--- src/rtl/dmem_pkg.sv ---
`default_nettype none
// ============================================================================
// Module   : dmem_pkg
// Purpose  : Shared funct3 size codes, access FSM states and size decoding
//            for the MEM-stage data-memory access controller.
// Revision : 1.0 - initial release
// ============================================================================
package dmem_pkg;

    localparam logic [2:0] F3_B  = 3'b000;
    localparam logic [2:0] F3_H  = 3'b001;
    localparam logic [2:0] F3_W  = 3'b010;
    localparam logic [2:0] F3_BU = 3'b100;
    localparam logic [2:0] F3_HU = 3'b101;

    typedef enum logic [1:0] {
        IDLE = 2'd0,
        REQ  = 2'd1,
        WAIT = 2'd2,
        DONE = 2'd3
    } state_t;

    typedef enum logic [1:0] {
        SZ_B = 2'd0,
        SZ_H = 2'd1,
        SZ_W = 2'd2
    } size_t;

    // Unlisted funct3 encodings fall back to a full-word access.
    function automatic size_t f3_size(input logic [2:0] f3);
        size_t sz;
        case (f3)
            F3_B, F3_BU: sz = SZ_B;
            F3_H, F3_HU: sz = SZ_H;
            default:     sz = SZ_W;
        endcase
        return sz;
    endfunction

endpackage
`default_nettype wire

--- src/rtl/lsu_load_align.sv ---
`default_nettype none
// ============================================================================
// Module   : lsu_load_align
// Purpose  : Selects the addressed byte/half of a read word and sign- or
//            zero-extends it according to funct3.
// Revision : 1.0 - initial release
// ============================================================================
module lsu_load_align
    import dmem_pkg::*;
#(
    parameter int XLEN = 32
) (
    input  logic [XLEN-1:0] i_rdata,
    input  logic [1:0]      i_addr_lo,
    input  logic [2:0]      i_funct3,
    output logic [XLEN-1:0] o_load_val
);

    logic [7:0]  w_byte;
    logic [15:0] w_half;

    always_comb begin
        w_byte = i_rdata[7:0];
        case (i_addr_lo)
            2'd0:    w_byte = i_rdata[7:0];
            2'd1:    w_byte = i_rdata[15:8];
            2'd2:    w_byte = i_rdata[23:16];
            default: w_byte = i_rdata[31:24];
        endcase
        w_half = i_addr_lo[1] ? i_rdata[31:16] : i_rdata[15:0];
    end

    always_comb begin
        o_load_val = i_rdata;
        case (i_funct3)
            F3_B:    o_load_val = {{(XLEN-8){w_byte[7]}}, w_byte};
            F3_BU:   o_load_val = {{(XLEN-8){1'b0}}, w_byte};
            F3_H:    o_load_val = {{(XLEN-16){w_half[15]}}, w_half};
            F3_HU:   o_load_val = {{(XLEN-16){1'b0}}, w_half};
            default: o_load_val = i_rdata;
        endcase
    end

endmodule
`default_nettype wire

--- src/rtl/dmem_access_ctrl.sv ---
`default_nettype none
// ============================================================================
// Module   : dmem_access_ctrl
// Purpose  : MEM-stage load/store controller: one valid/ready request per
//            instruction, lane steering, load extension, MemStall generation.
//            Optional MISALIGN_TRAP_EN: misaligned ops complete without a request.
// Revision : 1.0 - initial release
// ============================================================================
module dmem_access_ctrl
    import dmem_pkg::*;
#(
    parameter int ADDR_W = 32,
    parameter int XLEN   = 32
) (
    input  logic              clk,
    input  logic              reset,
    input  logic              MemRead,
    input  logic              MemWrite,
    input  logic [2:0]        funct3,
    input  logic [ADDR_W-1:0] addr,
    input  logic [XLEN-1:0]   wdata,
    output logic              req_valid,
    input  logic              req_ready,
    output logic              req_we,
    output logic [ADDR_W-1:0] req_addr,
    output logic [XLEN-1:0]   req_wdata,
    output logic [3:0]        req_wstrb,
    input  logic              rsp_valid,
    input  logic [XLEN-1:0]   rsp_rdata,
    output logic              MemStall,
    output logic [XLEN-1:0]   load_data,
    output logic              misalign
);

    state_t            r_state;
    state_t            w_next;
    logic              w_op;
    logic              w_issue;
    logic              w_trap;
    logic              w_misaligned;
    size_t             w_size;
    logic [3:0]        w_wstrb;
    logic [XLEN-1:0]   w_wdata;
    logic [XLEN-1:0]   w_load_ext;
    logic              r_req_we;
    logic [ADDR_W-1:0] r_req_addr;
    logic [XLEN-1:0]   r_req_wdata;
    logic [3:0]        r_req_wstrb;
    logic [2:0]        r_funct3;
    logic [1:0]        r_addr_lo;
    logic [XLEN-1:0]   r_load_data;

    assign w_op   = MemRead | MemWrite;
    assign w_size = f3_size(funct3);

`ifdef MISALIGN_TRAP_EN
    logic r_misalign;

    always_comb begin
        w_misaligned = 1'b0;
        case (w_size)
            SZ_H:    w_misaligned = addr[0];
            SZ_W:    w_misaligned = |addr[1:0];
            default: w_misaligned = 1'b0;
        endcase
    end

    // Raised only for the DONE cycle that ends a trapped op.
    always_ff @(posedge clk) begin
        if (reset) r_misalign <= 1'b0;
        else       r_misalign <= w_trap;
    end

    assign misalign = r_misalign;
`else
    assign w_misaligned = 1'b0;
    assign misalign     = 1'b0;
`endif

    // Lane steering; halves use addr[1] only and words ignore addr[1:0].
    always_comb begin
        w_wstrb = 4'b1111;
        w_wdata = wdata;
        case (w_size)
            SZ_B: begin
                w_wstrb = 4'b0001 << addr[1:0];
                w_wdata = {4{wdata[7:0]}};
            end
            SZ_H: begin
                w_wstrb = addr[1] ? 4'b1100 : 4'b0011;
                w_wdata = {2{wdata[15:0]}};
            end
            default: ;
        endcase
        if (!MemWrite) w_wstrb = 4'b0000;
    end

    always_ff @(posedge clk) begin
        if (reset) r_state <= IDLE;
        else       r_state <= w_next;
    end

    always_comb begin
        w_next  = r_state;
        w_issue = 1'b0;
        w_trap  = 1'b0;
        case (r_state)
            IDLE: begin
                if (w_op) begin
                    if (w_misaligned) begin
                        w_next = DONE;
                        w_trap = 1'b1;
                    end else begin
                        w_next  = REQ;
                        w_issue = 1'b1;
                    end
                end
            end
            REQ:     if (req_ready) w_next = r_req_we ? DONE : WAIT;
            WAIT:    if (rsp_valid) w_next = DONE;
            DONE:    w_next = IDLE;
            default: w_next = IDLE;
        endcase
    end

    // DONE deasserts MemStall so the pipeline moves on exactly once.
    assign MemStall  = ((r_state == IDLE) && w_op) || (r_state == REQ) || (r_state == WAIT);
    assign req_valid = (r_state == REQ);

    lsu_load_align #(
        .XLEN (XLEN)
    ) u_load_align (
        .i_rdata    (rsp_rdata),
        .i_addr_lo  (r_addr_lo),
        .i_funct3   (r_funct3),
        .o_load_val (w_load_ext)
    );

    always_ff @(posedge clk) begin
        if (reset) begin
            r_req_we    <= 1'b0;
            r_req_addr  <= '0;
            r_req_wdata <= '0;
            r_req_wstrb <= 4'b0000;
            r_funct3    <= 3'b000;
            r_addr_lo   <= 2'b00;
            r_load_data <= '0;
        end else begin
            if (w_issue) begin
                r_req_we    <= MemWrite;
                r_req_addr  <= {addr[ADDR_W-1:2], 2'b00};
                r_req_wdata <= w_wdata;
                r_req_wstrb <= w_wstrb;
                r_funct3    <= funct3;
                r_addr_lo   <= addr[1:0];
            end
            if ((r_state == WAIT) && rsp_valid) r_load_data <= w_load_ext;
            if (w_trap)                         r_load_data <= '0;
        end
    end

    assign req_we    = r_req_we;
    assign req_addr  = r_req_addr;
    assign req_wdata = r_req_wdata;
    assign req_wstrb = r_req_wstrb;
    assign load_data = r_load_data;

endmodule
`default_nettype wire

--- config.mk ---
export PLATFORM = ihp-sg13g2
export DESIGN_NAME = dmem_access_ctrl
export DESIGN_NICKNAME = d
export VERILOG_FILES = /design/src/rtl/dmem_pkg.sv /design/src/rtl/lsu_load_align.sv /design/src/rtl/dmem_access_ctrl.sv
export SDC_FILE = /design/constraint.sdc
export NUM_CORES = 1
export LEC_CHECK = 0
export BUFFER_PORTS_ARGS = -buffer_cell sg13g2_buf_2
export CAP_MARGIN = 20
export CORE_MARGIN = 17
export CORE_UTILIZATION = 52
export DETAILED_ROUTE_END_ITERATION = 10
export GPL_ROUTABILITY_DRIVEN = 1
export PLACE_DENSITY = 0.88
export SYNTH_ARGS = -nofsm -noshare
export SYNTH_HDL_FRONTEND = slang
export SYNTH_SLANG_ARGS = --single-unit
--- constraint.sdc ---
create_clock -name clk -period 1.6 [get_ports clk]
set_clock_uncertainty 0.15 [all_clocks]
set_input_delay 0.32 -clock clk [delete_from_list [all_inputs] [get_ports clk]]
set_output_delay 0.32 -clock clk [all_outputs]
set_load 0.02 [all_outputs]
==> results of run 1 <==
## critical path: stages (launching register included)
cell and delay, ns:
dfrbpq_1 0.25, nor2_2 0.08, nor2b_2 0.09, or3_1 0.17
buf_2 0.11
## state kept, by name (all words and copies together) (netlist names)
| name | count |
|---|---|
| load_data | 32 |
| req_wdata | 32 |
| req_addr | 30 |
| req_wstrb | 4 |
| r_funct3 | 3 |
| r_addr_lo | 2 |
| r_state | 2 |
| req_we | 1 |
## cell families (layout without fill, tap and decap cells)
family / count (synthesis) / after routing / synth area share [%]
AOI/OAI and AO/OA: 131 / 131 / 14.5
buffers and inverters: 89 / 358 / 7.95
DFF: 106 / 106 / 51.8
muxes: 42 / 42 / 7.63
other: 2 / 109 / 0.145
and+or+nand+nor: 228 / 228 / 17.9
## per-stage QoR
step                      utilization, %  worst slack [ns]
final                               71.4             0.102
after floorplan                        -             0.292
after CTS                           71.1            0.0446
after global placement              67.2             0.187
after global routing                71.4            0.0217
after detailed placement            67.2             0.129
## report_power, final
group / internal (mW) / switching (mW)
Clock: 0.766 / 0.640
Combinational: 0.448 / 0.575
Sequential: 3.83 / 0.0783
Total: 5.04 / 1.29
## routing by layer
metal   part of all wire, %  GRT usage (%)
Metal5                    0              0
Metal2                   53           27.6
Metal3                   44           16.8
Metal4                  3.0              0
## cells in the final DEF, fill, tap and decap left out, types with 2 or more instances in the layout
| cell | n |
|---|---|
| buf_2 | 215 |
| nand2_1 | 125 |
| dfrbpq_1 | 106 |
| tiehi | 106 |
| a21oi_1 | 63 |
| buf_1 | 60 |
| nor2_1 | 42 |
| inv_1 | 41 |
| mux2_1 | 41 |
| a221oi_1 | 34 |
| buf_8 | 20 |
| dlygate4sd3_1 | 20 |
| nor3_1 | 17 |
| nor2b_1 | 16 |
| a21o_1 | 13 |
| a22oi_1 | 12 |
| o21ai_1 | 7 |
| and2_1 | 6 |
| nand2b_1 | 5 |
| nand3_1 | 5 |
| nor2b_2 | 3 |
| tielo | 3 |
| a21oi_2 | 2 |
| nand4_1 | 2 |
| buf_4 | 2 |
## how the worst min path moves through the flow
stage | start | end | slack [ns] | depth (start not counted)
after CTS | addr[22] | req_addr[22]$_SDFFE_PP0P_ | 0.001 | 3
after global routing | req_ready | r_state[1]$_SDFFE_PP0P_ | -0.0002 | 3
final | addr[8] | req_addr[8]$_SDFFE_PP0P_ | 0.01 | 3
after floorplan | r_funct3[2]$_SDFFE_PP0P_ | r_funct3[2]$_SDFFE_PP0P_ | 0.14 | 2
after detailed placement | req_addr[5]$_SDFFE_PP0P_ | req_addr[5]$_SDFFE_PP0P_ | 0.14 | 2
after global placement | req_wstrb[2]$_SDFFE_PP0P_ | req_wstrb[2]$_SDFFE_PP0P_ | 0.13 | 2
## what timing repair did
action / CTS / global route
endpoints found under the setup margin: 1 / 2
hold buffers: 18 / 2
setup buffers: 1 / 3
resized for setup: 0 / 1
pin swaps: 0 / 1
hold endpoints to repair: 18 / 2
## layout make-up
cell class	instances	share of cell area (%)
sequential	106	38.7
inverter	35	1.42
tie	109	5.89
timing repair buffer	300	21.0
clock buffer	17	2.92
multi-input combinational	401	29.9
clock inverter	6	0.243
==> results.cfg, run 1 <==
[yosys]
synth.distinct_cells = 32
synth.avg_cell_area_um2 = 16.8
mappedNetlistArea_um2 = 10000
syn_inst = 598
synthTopCellsByCount = nand2_1 (125), dfrbpq_1 (106), a21oi_1 (63)
yosysTopAreaCellShare_pct = 51.8
ys_seq_area_share_pct = 51.8
yosys-top-cells-area = dfrbpq_1 (52%), nand2_1 (9.1%), mux2_1 (7.4%)
synth_top_area_cell = dfrbpq_1
synth_warnings = 1
synth_seq_cells = 106
synth_most_common_cell = nand2_1
ys.flop_type = dfrbpq_1

[global_routing]
grt_antenna_before_repair = 0
grt_use_total_pct = 10.8
grt_max_degree = 17
gr-total-overflow = 0
grt_pass1_vias = 5359
grt_pass1_wl_um = 36300

[final_layout]
fin_nets = 1075
finalInstanceArea_um2 = 13400
area_growth_pct = 34.1
final_layout_size_suffix_gt1_share_pct = 25.2
final_cells = 974
multi_input_comb_area_um2 = 4010
antenna_cells = 0
fillers = 890
regArea_um2 = 5190

[place]
io_buffers = 205
placed_cells_incl_taps = 927
globalplace.congestion = 0.588
hpwl_um = 19600
place_area_um2 = 12700

[worst_setup_path]
crit_start = r_state[1]$_SDFFE_PP0P_
rrSetupSlack_ns = 0.18
worst_r2r_path_depth = 7
r2r_start = r_state[1]$_SDFFE_PP0P_
r2r-end = req_wdata[18]$_SDFFE_PP0P_
cp.required_ns = 1.13
critical_path.max_fanout = 6
endpoint_kind = output pin
cp-start-kind = register
cp-endpoint = MemStall
arrival_ns = 1.03
worstSetupPathType = reg -> out

[sta]
report.final.slew_viol_count = 0
hold_viol_final = 0
drv_fanout = 1
worst_pin_slew_ns = 0.308
rsz0062_at_grt = false
slew-limit-headroom_pct = 87.7
fmax_mhz = 668
finalCritPeriodShare_pct = 93.6
setup_viol = 0
layout_min_cycle_time_ns = 1.50
setup_tns_ns = 0
holdWs_ns = 0.0146

[clock_network]
cts_max_path_buffers = 2
cts_tree = built
root_buffer = buf_4
clkTransAtPathRegs_ns = 0.04
clock_latency_ns = 0.33
h-tree-depth = 4
clkSinkCount = 106
numCtsBuffers = 17

[floorplan]
fp.dieW_um = 173
ios = 209
coreArea_um2 = 18800
tap_cells = 0
dieArea_um2 = 29900
start_util_pct = 53.3
row_count = 36
die_h_um = 173

[routing]
wirelength_um = 24600
drtAntennaViolNets = 0
routed_via_density = 5.40
wl_metal4_um = 749
wl_metal3_um = 10800
via_count = 5260
wl_metal2_um = 13100
wl_per_cell_um = 25.3
drc = 0
drt_iter0_markers = 295
first_pass_iters = 5

[run_status]
status = complete, but fails checks
violations = max-fanout violations

[flow_run]
maxCapViolCount = 0

[power_and_ir_drop]
p_leak_nw = 418
totalPowerFinal_mw = 6.34
power.density_nw_per_um2 = 472
peakVddDrop_uv = 23900

[hold_path]
hp-class = in -> reg
Note: power is estimated with default switching activity, not from simulation.
==> run 2, diff against run 1 <==
CORE_MARGIN = 20   (was 17)
CORE_UTILIZATION = 56   (was 52)
HOLD_SLACK_MARGIN = 0.1   (was default)
PLACE_DENSITY = 0.93   (was 0.88)
clock period = 1.9 ns   (was 1.6 ns; I/O delays follow)
==> results.cfg, run 2 (synthesized netlist as in run 1, its figures left out) <==
[floorplan]
row_count = 34
dieArea_um2 = 30200
tap_cells = 0
ios = 209
die_h_um = 174
coreArea_um2 = 17100
fp.dieW_um = 174
start_util_pct = 58.4

[routing]
drtAntennaViolNets = 0
drt_iter0_markers = 465
wirelength_um = 31900
via_count = 6090
first_pass_iters = 5
drc = 0
wl_per_cell_um = 31.8
routed_via_density = 6.07

[flow_run]
maxCapViolCount = 0

[final_layout]
final_layout_size_suffix_gt1_share_pct = 23.7
antenna_cells = 0
fin_nets = 1105
layout_commonest_cell = buf_2
finalInstanceArea_um2 = 13900
mostFrequentLayoutCells = buf_2 (212), nand2_1 (125), dfrbpq_1 (106), tiehi (106), buf_1 (64)
utilization_pct = 81.0
area_growth_pct = 38.6
final_cells = 1004

[sta]
worst_pin_slew_ns = 0.359
layout_min_cycle_time_ns = 1.90
fmax_mhz = 527
report.final.slew_viol_count = 0
fin_ws_ns = 0.00283
setup_viol = 0
drv_fanout = 1
hold_viol_final = 0
finalCritPeriodShare_pct = 99.9
holdWs_ns = 0.119
slew-limit-headroom_pct = 85.7
setup_tns_ns = 0

[hold_path]
hp-class = in -> reg
hold_depth = 3

[worst_setup_path]
worst_r2r_path_depth = 7
arrival_ns = 1.37
worst-path-buf-inv = 3
crit_chain = dlygate4sd3_1 > buf_2 > nor2_2 > nor2b_2 > or3_1 > buf_2
critPathSlowestCell = dlygate4sd3_1
cpMostUsedCell = buf_2
endpoint_kind = output pin
cp-start-kind = input pin
worstSetupPathType = in -> out
cp.required_ns = 1.37
path_depth = 6
rrSetupSlack_ns = 0.18
critPathTopFamily = buffers and inverters
slowest_delay_ns = 0.38
critical_path.max_fanout = 6

[run_status]
violations = max-fanout violations
status = complete, but fails checks

[power_and_ir_drop]
power.density_nw_per_um2 = 393
peakVddDrop_uv = 6250
totalPowerFinal_mw = 5.45
p_leak_nw = 316

[clock_network]
clkTransAtPathRegs_ns = 0.04
root_buffer = buf_4
clkSinkCount = 106
cts_tree = built
cts_max_path_buffers = 2
h-tree-depth = 4
numCtsBuffers = 17
clock_latency_ns = 0.34

[global_routing]
grt_pass1_wl_um = 43900
grt_use_total_pct = 13.1
grt_max_degree = 17
grt_pass1_vias = 5732
gr-total-overflow = 0
grt_antenna_before_repair = 0

[place]
io_buffers = 205
globalplace.congestion = 0.612
place_ws_ns = 0.323
hpwl_um = 20600
placed_cells_incl_taps = 922
place_area_um2 = 12500
## run 2: worst paths after layout
| path | start | end |
|---|---|---|
| min | rsp_rdata[26] | load_data[26]$_SDFFE_PP0P_ |
| max | MemWrite | MemStall |
| max reg2reg | r_state[1]$_SDFFE_PP0P_ | req_wdata[18]$_SDFFE_PP0P_ |
| min reg2reg | load_data[24]$_SDFFE_PP0P_ | load_data[24]$_SDFFE_PP0P_ |
## run 2: area by class of cell
type	instances	area, um^2
sequential	106	5190
multi-input combinational	401	4020
timing repair buffer	330	3270
fill	633	3260
tie	109	791
clock buffer	17	392
inverter	35	191
clock inverter	6	32.7
## run 2: timing repair
item | CTS | global route
hold endpoints to repair | 51 | 3
endpoints found under the setup margin | 0 | 1
setup buffers | 0 | 5
resized for setup | 0 | 1
hold buffers | 51 | 3
## run 2: worst min-delay path: stages
cell	delay [ns]
buf_2	0.07
nand2_1	0.05
a221oi_1	0.07
## run 2: routing by layer
metal | wire [um] | GRT usage [%] | up-vias
Metal5 | 9 | 0 | -
Metal4 | 3520 | 1.75 | 2
Metal3 | 12600 | 18.3 | 444
Metal2 | 15800 | 34.3 | 2838
Metal1 | - | - | 2806
## run 2: where the power goes
group | total [mW] | internal, mW | switching (mW)
combinational | 0.938 | 0.391 | 0.547
sequential | 3.30 | 3.22 | 0.0752
clock | 1.21 | 0.645 | 0.568
total | 5.45 | 4.26 | 1.19
==> run 3, diff against run 2 <==
CORE_UTILIZATION = 47   (was 56)
PLACE_DENSITY = 0.81   (was 0.93)
==> results.cfg, run 3 (synthesized netlist as in run 1, its figures left out) <==
[run_status]
status = complete, but fails checks
violations = max-fanout violations

[power_and_ir_drop]
seq_power_share_pct = 54.5
p_leak_nw = 503
switching_power_mw = 1.18
p_int_mw = 4.86
power.density_nw_per_um2 = 441
combPwrFrac_pct = 13.9
switching_share_pct = 19.6
p_clk_share_pct = 31.6
peakVddDrop_uv = 5770

[global_routing]
grt_antenna_before_repair = 0
grt_pass1_vias = 5331
grt_pass1_wl_um = 37400
grt_max_degree = 17
gr-total-overflow = 0
grt_use_total_pct = 9.75

[place]
place_area_um2 = 12600
io_buffers = 205
hpwl_um = 20500
globalplace.congestion = 0.588

[sta]
layout_min_cycle_time_ns = 1.64
finalCritPeriodShare_pct = 86.1
fmax_mhz = 611
report.final.slew_viol_count = 0
rsz0062_at_grt = false
setup_viol = 0
slew-limit-headroom_pct = 86.6
hold_viol_final = 0
worst_pin_slew_ns = 0.336
setup_tns_ns = 0
drv_fanout = 1

[routing]
wirelength_um = 25400
first_pass_iters = 5
wl_per_cell_um = 26.2
drtAntennaViolNets = 0
drt_iter0_markers = 306
routed_via_density = 5.32
via_count = 5159
drc = 0

[flow_run]
maxCapViolCount = 0

[hold_path]
hold_depth = 3
hp-start = addr[8]
hp-class = in -> reg
whs_endpoint = req_addr[8]$_SDFFE_PP0P_

[final_layout]
area_growth_pct = 36.6
finalInstanceArea_um2 = 13700
antenna_cells = 0
final_layout_size_suffix_gt1_share_pct = 24.3
fin_nets = 1070
layout_commonest_cell = buf_2
mostFrequentLayoutCells = buf_2 (209), nand2_1 (125), dfrbpq_1 (106), tiehi (106), buf_1 (65)
fillers = 1020

[clock_network]
root_buffer = buf_8
post_cts_resize_count = 0
h-tree-depth = 4
numCtsBuffers = 17
holdBufCountCts = 17
clock_latency_ns = 0.29
cts_setup_buffers = 0
cts_max_path_buffers = 2
clkTransAtPathRegs_ns = 0.03
cts_tree = built
clkSinkCount = 106

[worst_setup_path]
worst_r2r_path_depth = 7
slowest_delay_ns = 0.22
critical_path.max_fanout = 7
critPathTopFamily = simple AND/OR/NAND/NOR gates
cp.required_ns = 1.37
worst-path-buf-inv = 1
worstSetupPathType = reg -> out
r2r_start = r_state[1]$_SDFFE_PP0P_
endpoint_kind = output pin
arrival_ns = 1.11
crit_chain = nor2_2 > nor2b_2 > or3_1 > buf_2
rrSetupSlack_ns = 0.34
cp-start-kind = register
critPathSlowestCell = dfrbpq_1
r2r-end = req_wdata[22]$_SDFFE_PP0P_

[floorplan]
die_h_um = 186
ios = 209
fp.dieW_um = 186
dieArea_um2 = 34600
tap_cells = 0
start_util_pct = 49.2
coreArea_um2 = 20300
row_count = 37
==> run 3: area by class of cell <==
class                           instances  area, um^2  share of cell area, %
Clock inverter                          6        32.7                  0.239
Tie cell                              109         791                   5.78
Sequential cell                       106        5190                   37.9
Clock buffer                           17         749                   5.47
Multi-Input combinational cell        401        4010                   29.3
Inverter                               35         191                   1.39
Timing Repair Buffer                  295        2720                   19.9
==> run 3: routing by layer <==
metal	GRT usage [%]	part of all wire (%)	up-vias	routed length (um)
Metal1	-	-	2733	-
Metal2	24.8	53	2304	13500
Metal3	15.1	44	122	11200
Metal5	0	0	-	0
Metal4	0.170	2.8	0	712
==> run 3: worst register-to-register path, stage delays in order (launching register included) <==
cell      delay (ns)
dfrbpq_1        0.22
nor2_2          0.14
nor2b_2         0.21
buf_1           0.17
buf_1           0.17
buf_1           0.19
nor2_1          0.06
nor3_1          0.10
==> run 3: power by group through the flow <==
| stage | Combinational [mW] | Clock [mW] | Sequential, mW |
|---|---|---|---|
| 6_report | 0.839 | 1.91 | 3.29 |
| 5_1_grt | 0.916 | 2.01 | 3.30 |
| 3_3_place_gp | 0.794 | 0 | 3.32 |
| 2_1_floorplan | 0.442 | 0 | 3.39 |
| 4_1_cts | 0.829 | 1.94 | 3.29 |
| 3_5_place_dp | 0.803 | 0 | 3.32 |
==> run 3: metrics by stage <==
step	total power, mW	instances	hold WS [ns]	worst slack (ns)	util [%]
floorplan	3.83	705	0.138	0.472	-
global placement	4.11	926	0.135	0.330	61.8
detailed placement	4.12	926	0.136	0.258	61.8
CTS	6.06	966	0.100	0.257	67.1
global route	6.23	969	0.110	0.205	67.3
finish	6.04	969	0.111	0.264	67.3
==> run 3: worst max-delay path by stage <==
stage                                 end               startpoint  cells after the start
2_1_floorplan                    MemStall                 MemWrite                      5
3_3_place_gp   req_wdata[23]$_SDFFE_PP0P_                 MemWrite                      8
3_5_place_dp   req_wdata[22]$_SDFFE_PP0P_                 MemWrite                      8
4_1_cts                          MemStall  r_state[1]$_SDFFE_PP0P_                      4
5_1_grt                          MemStall  r_state[1]$_SDFFE_PP0P_                      4
6_report                         MemStall  r_state[1]$_SDFFE_PP0P_                      4
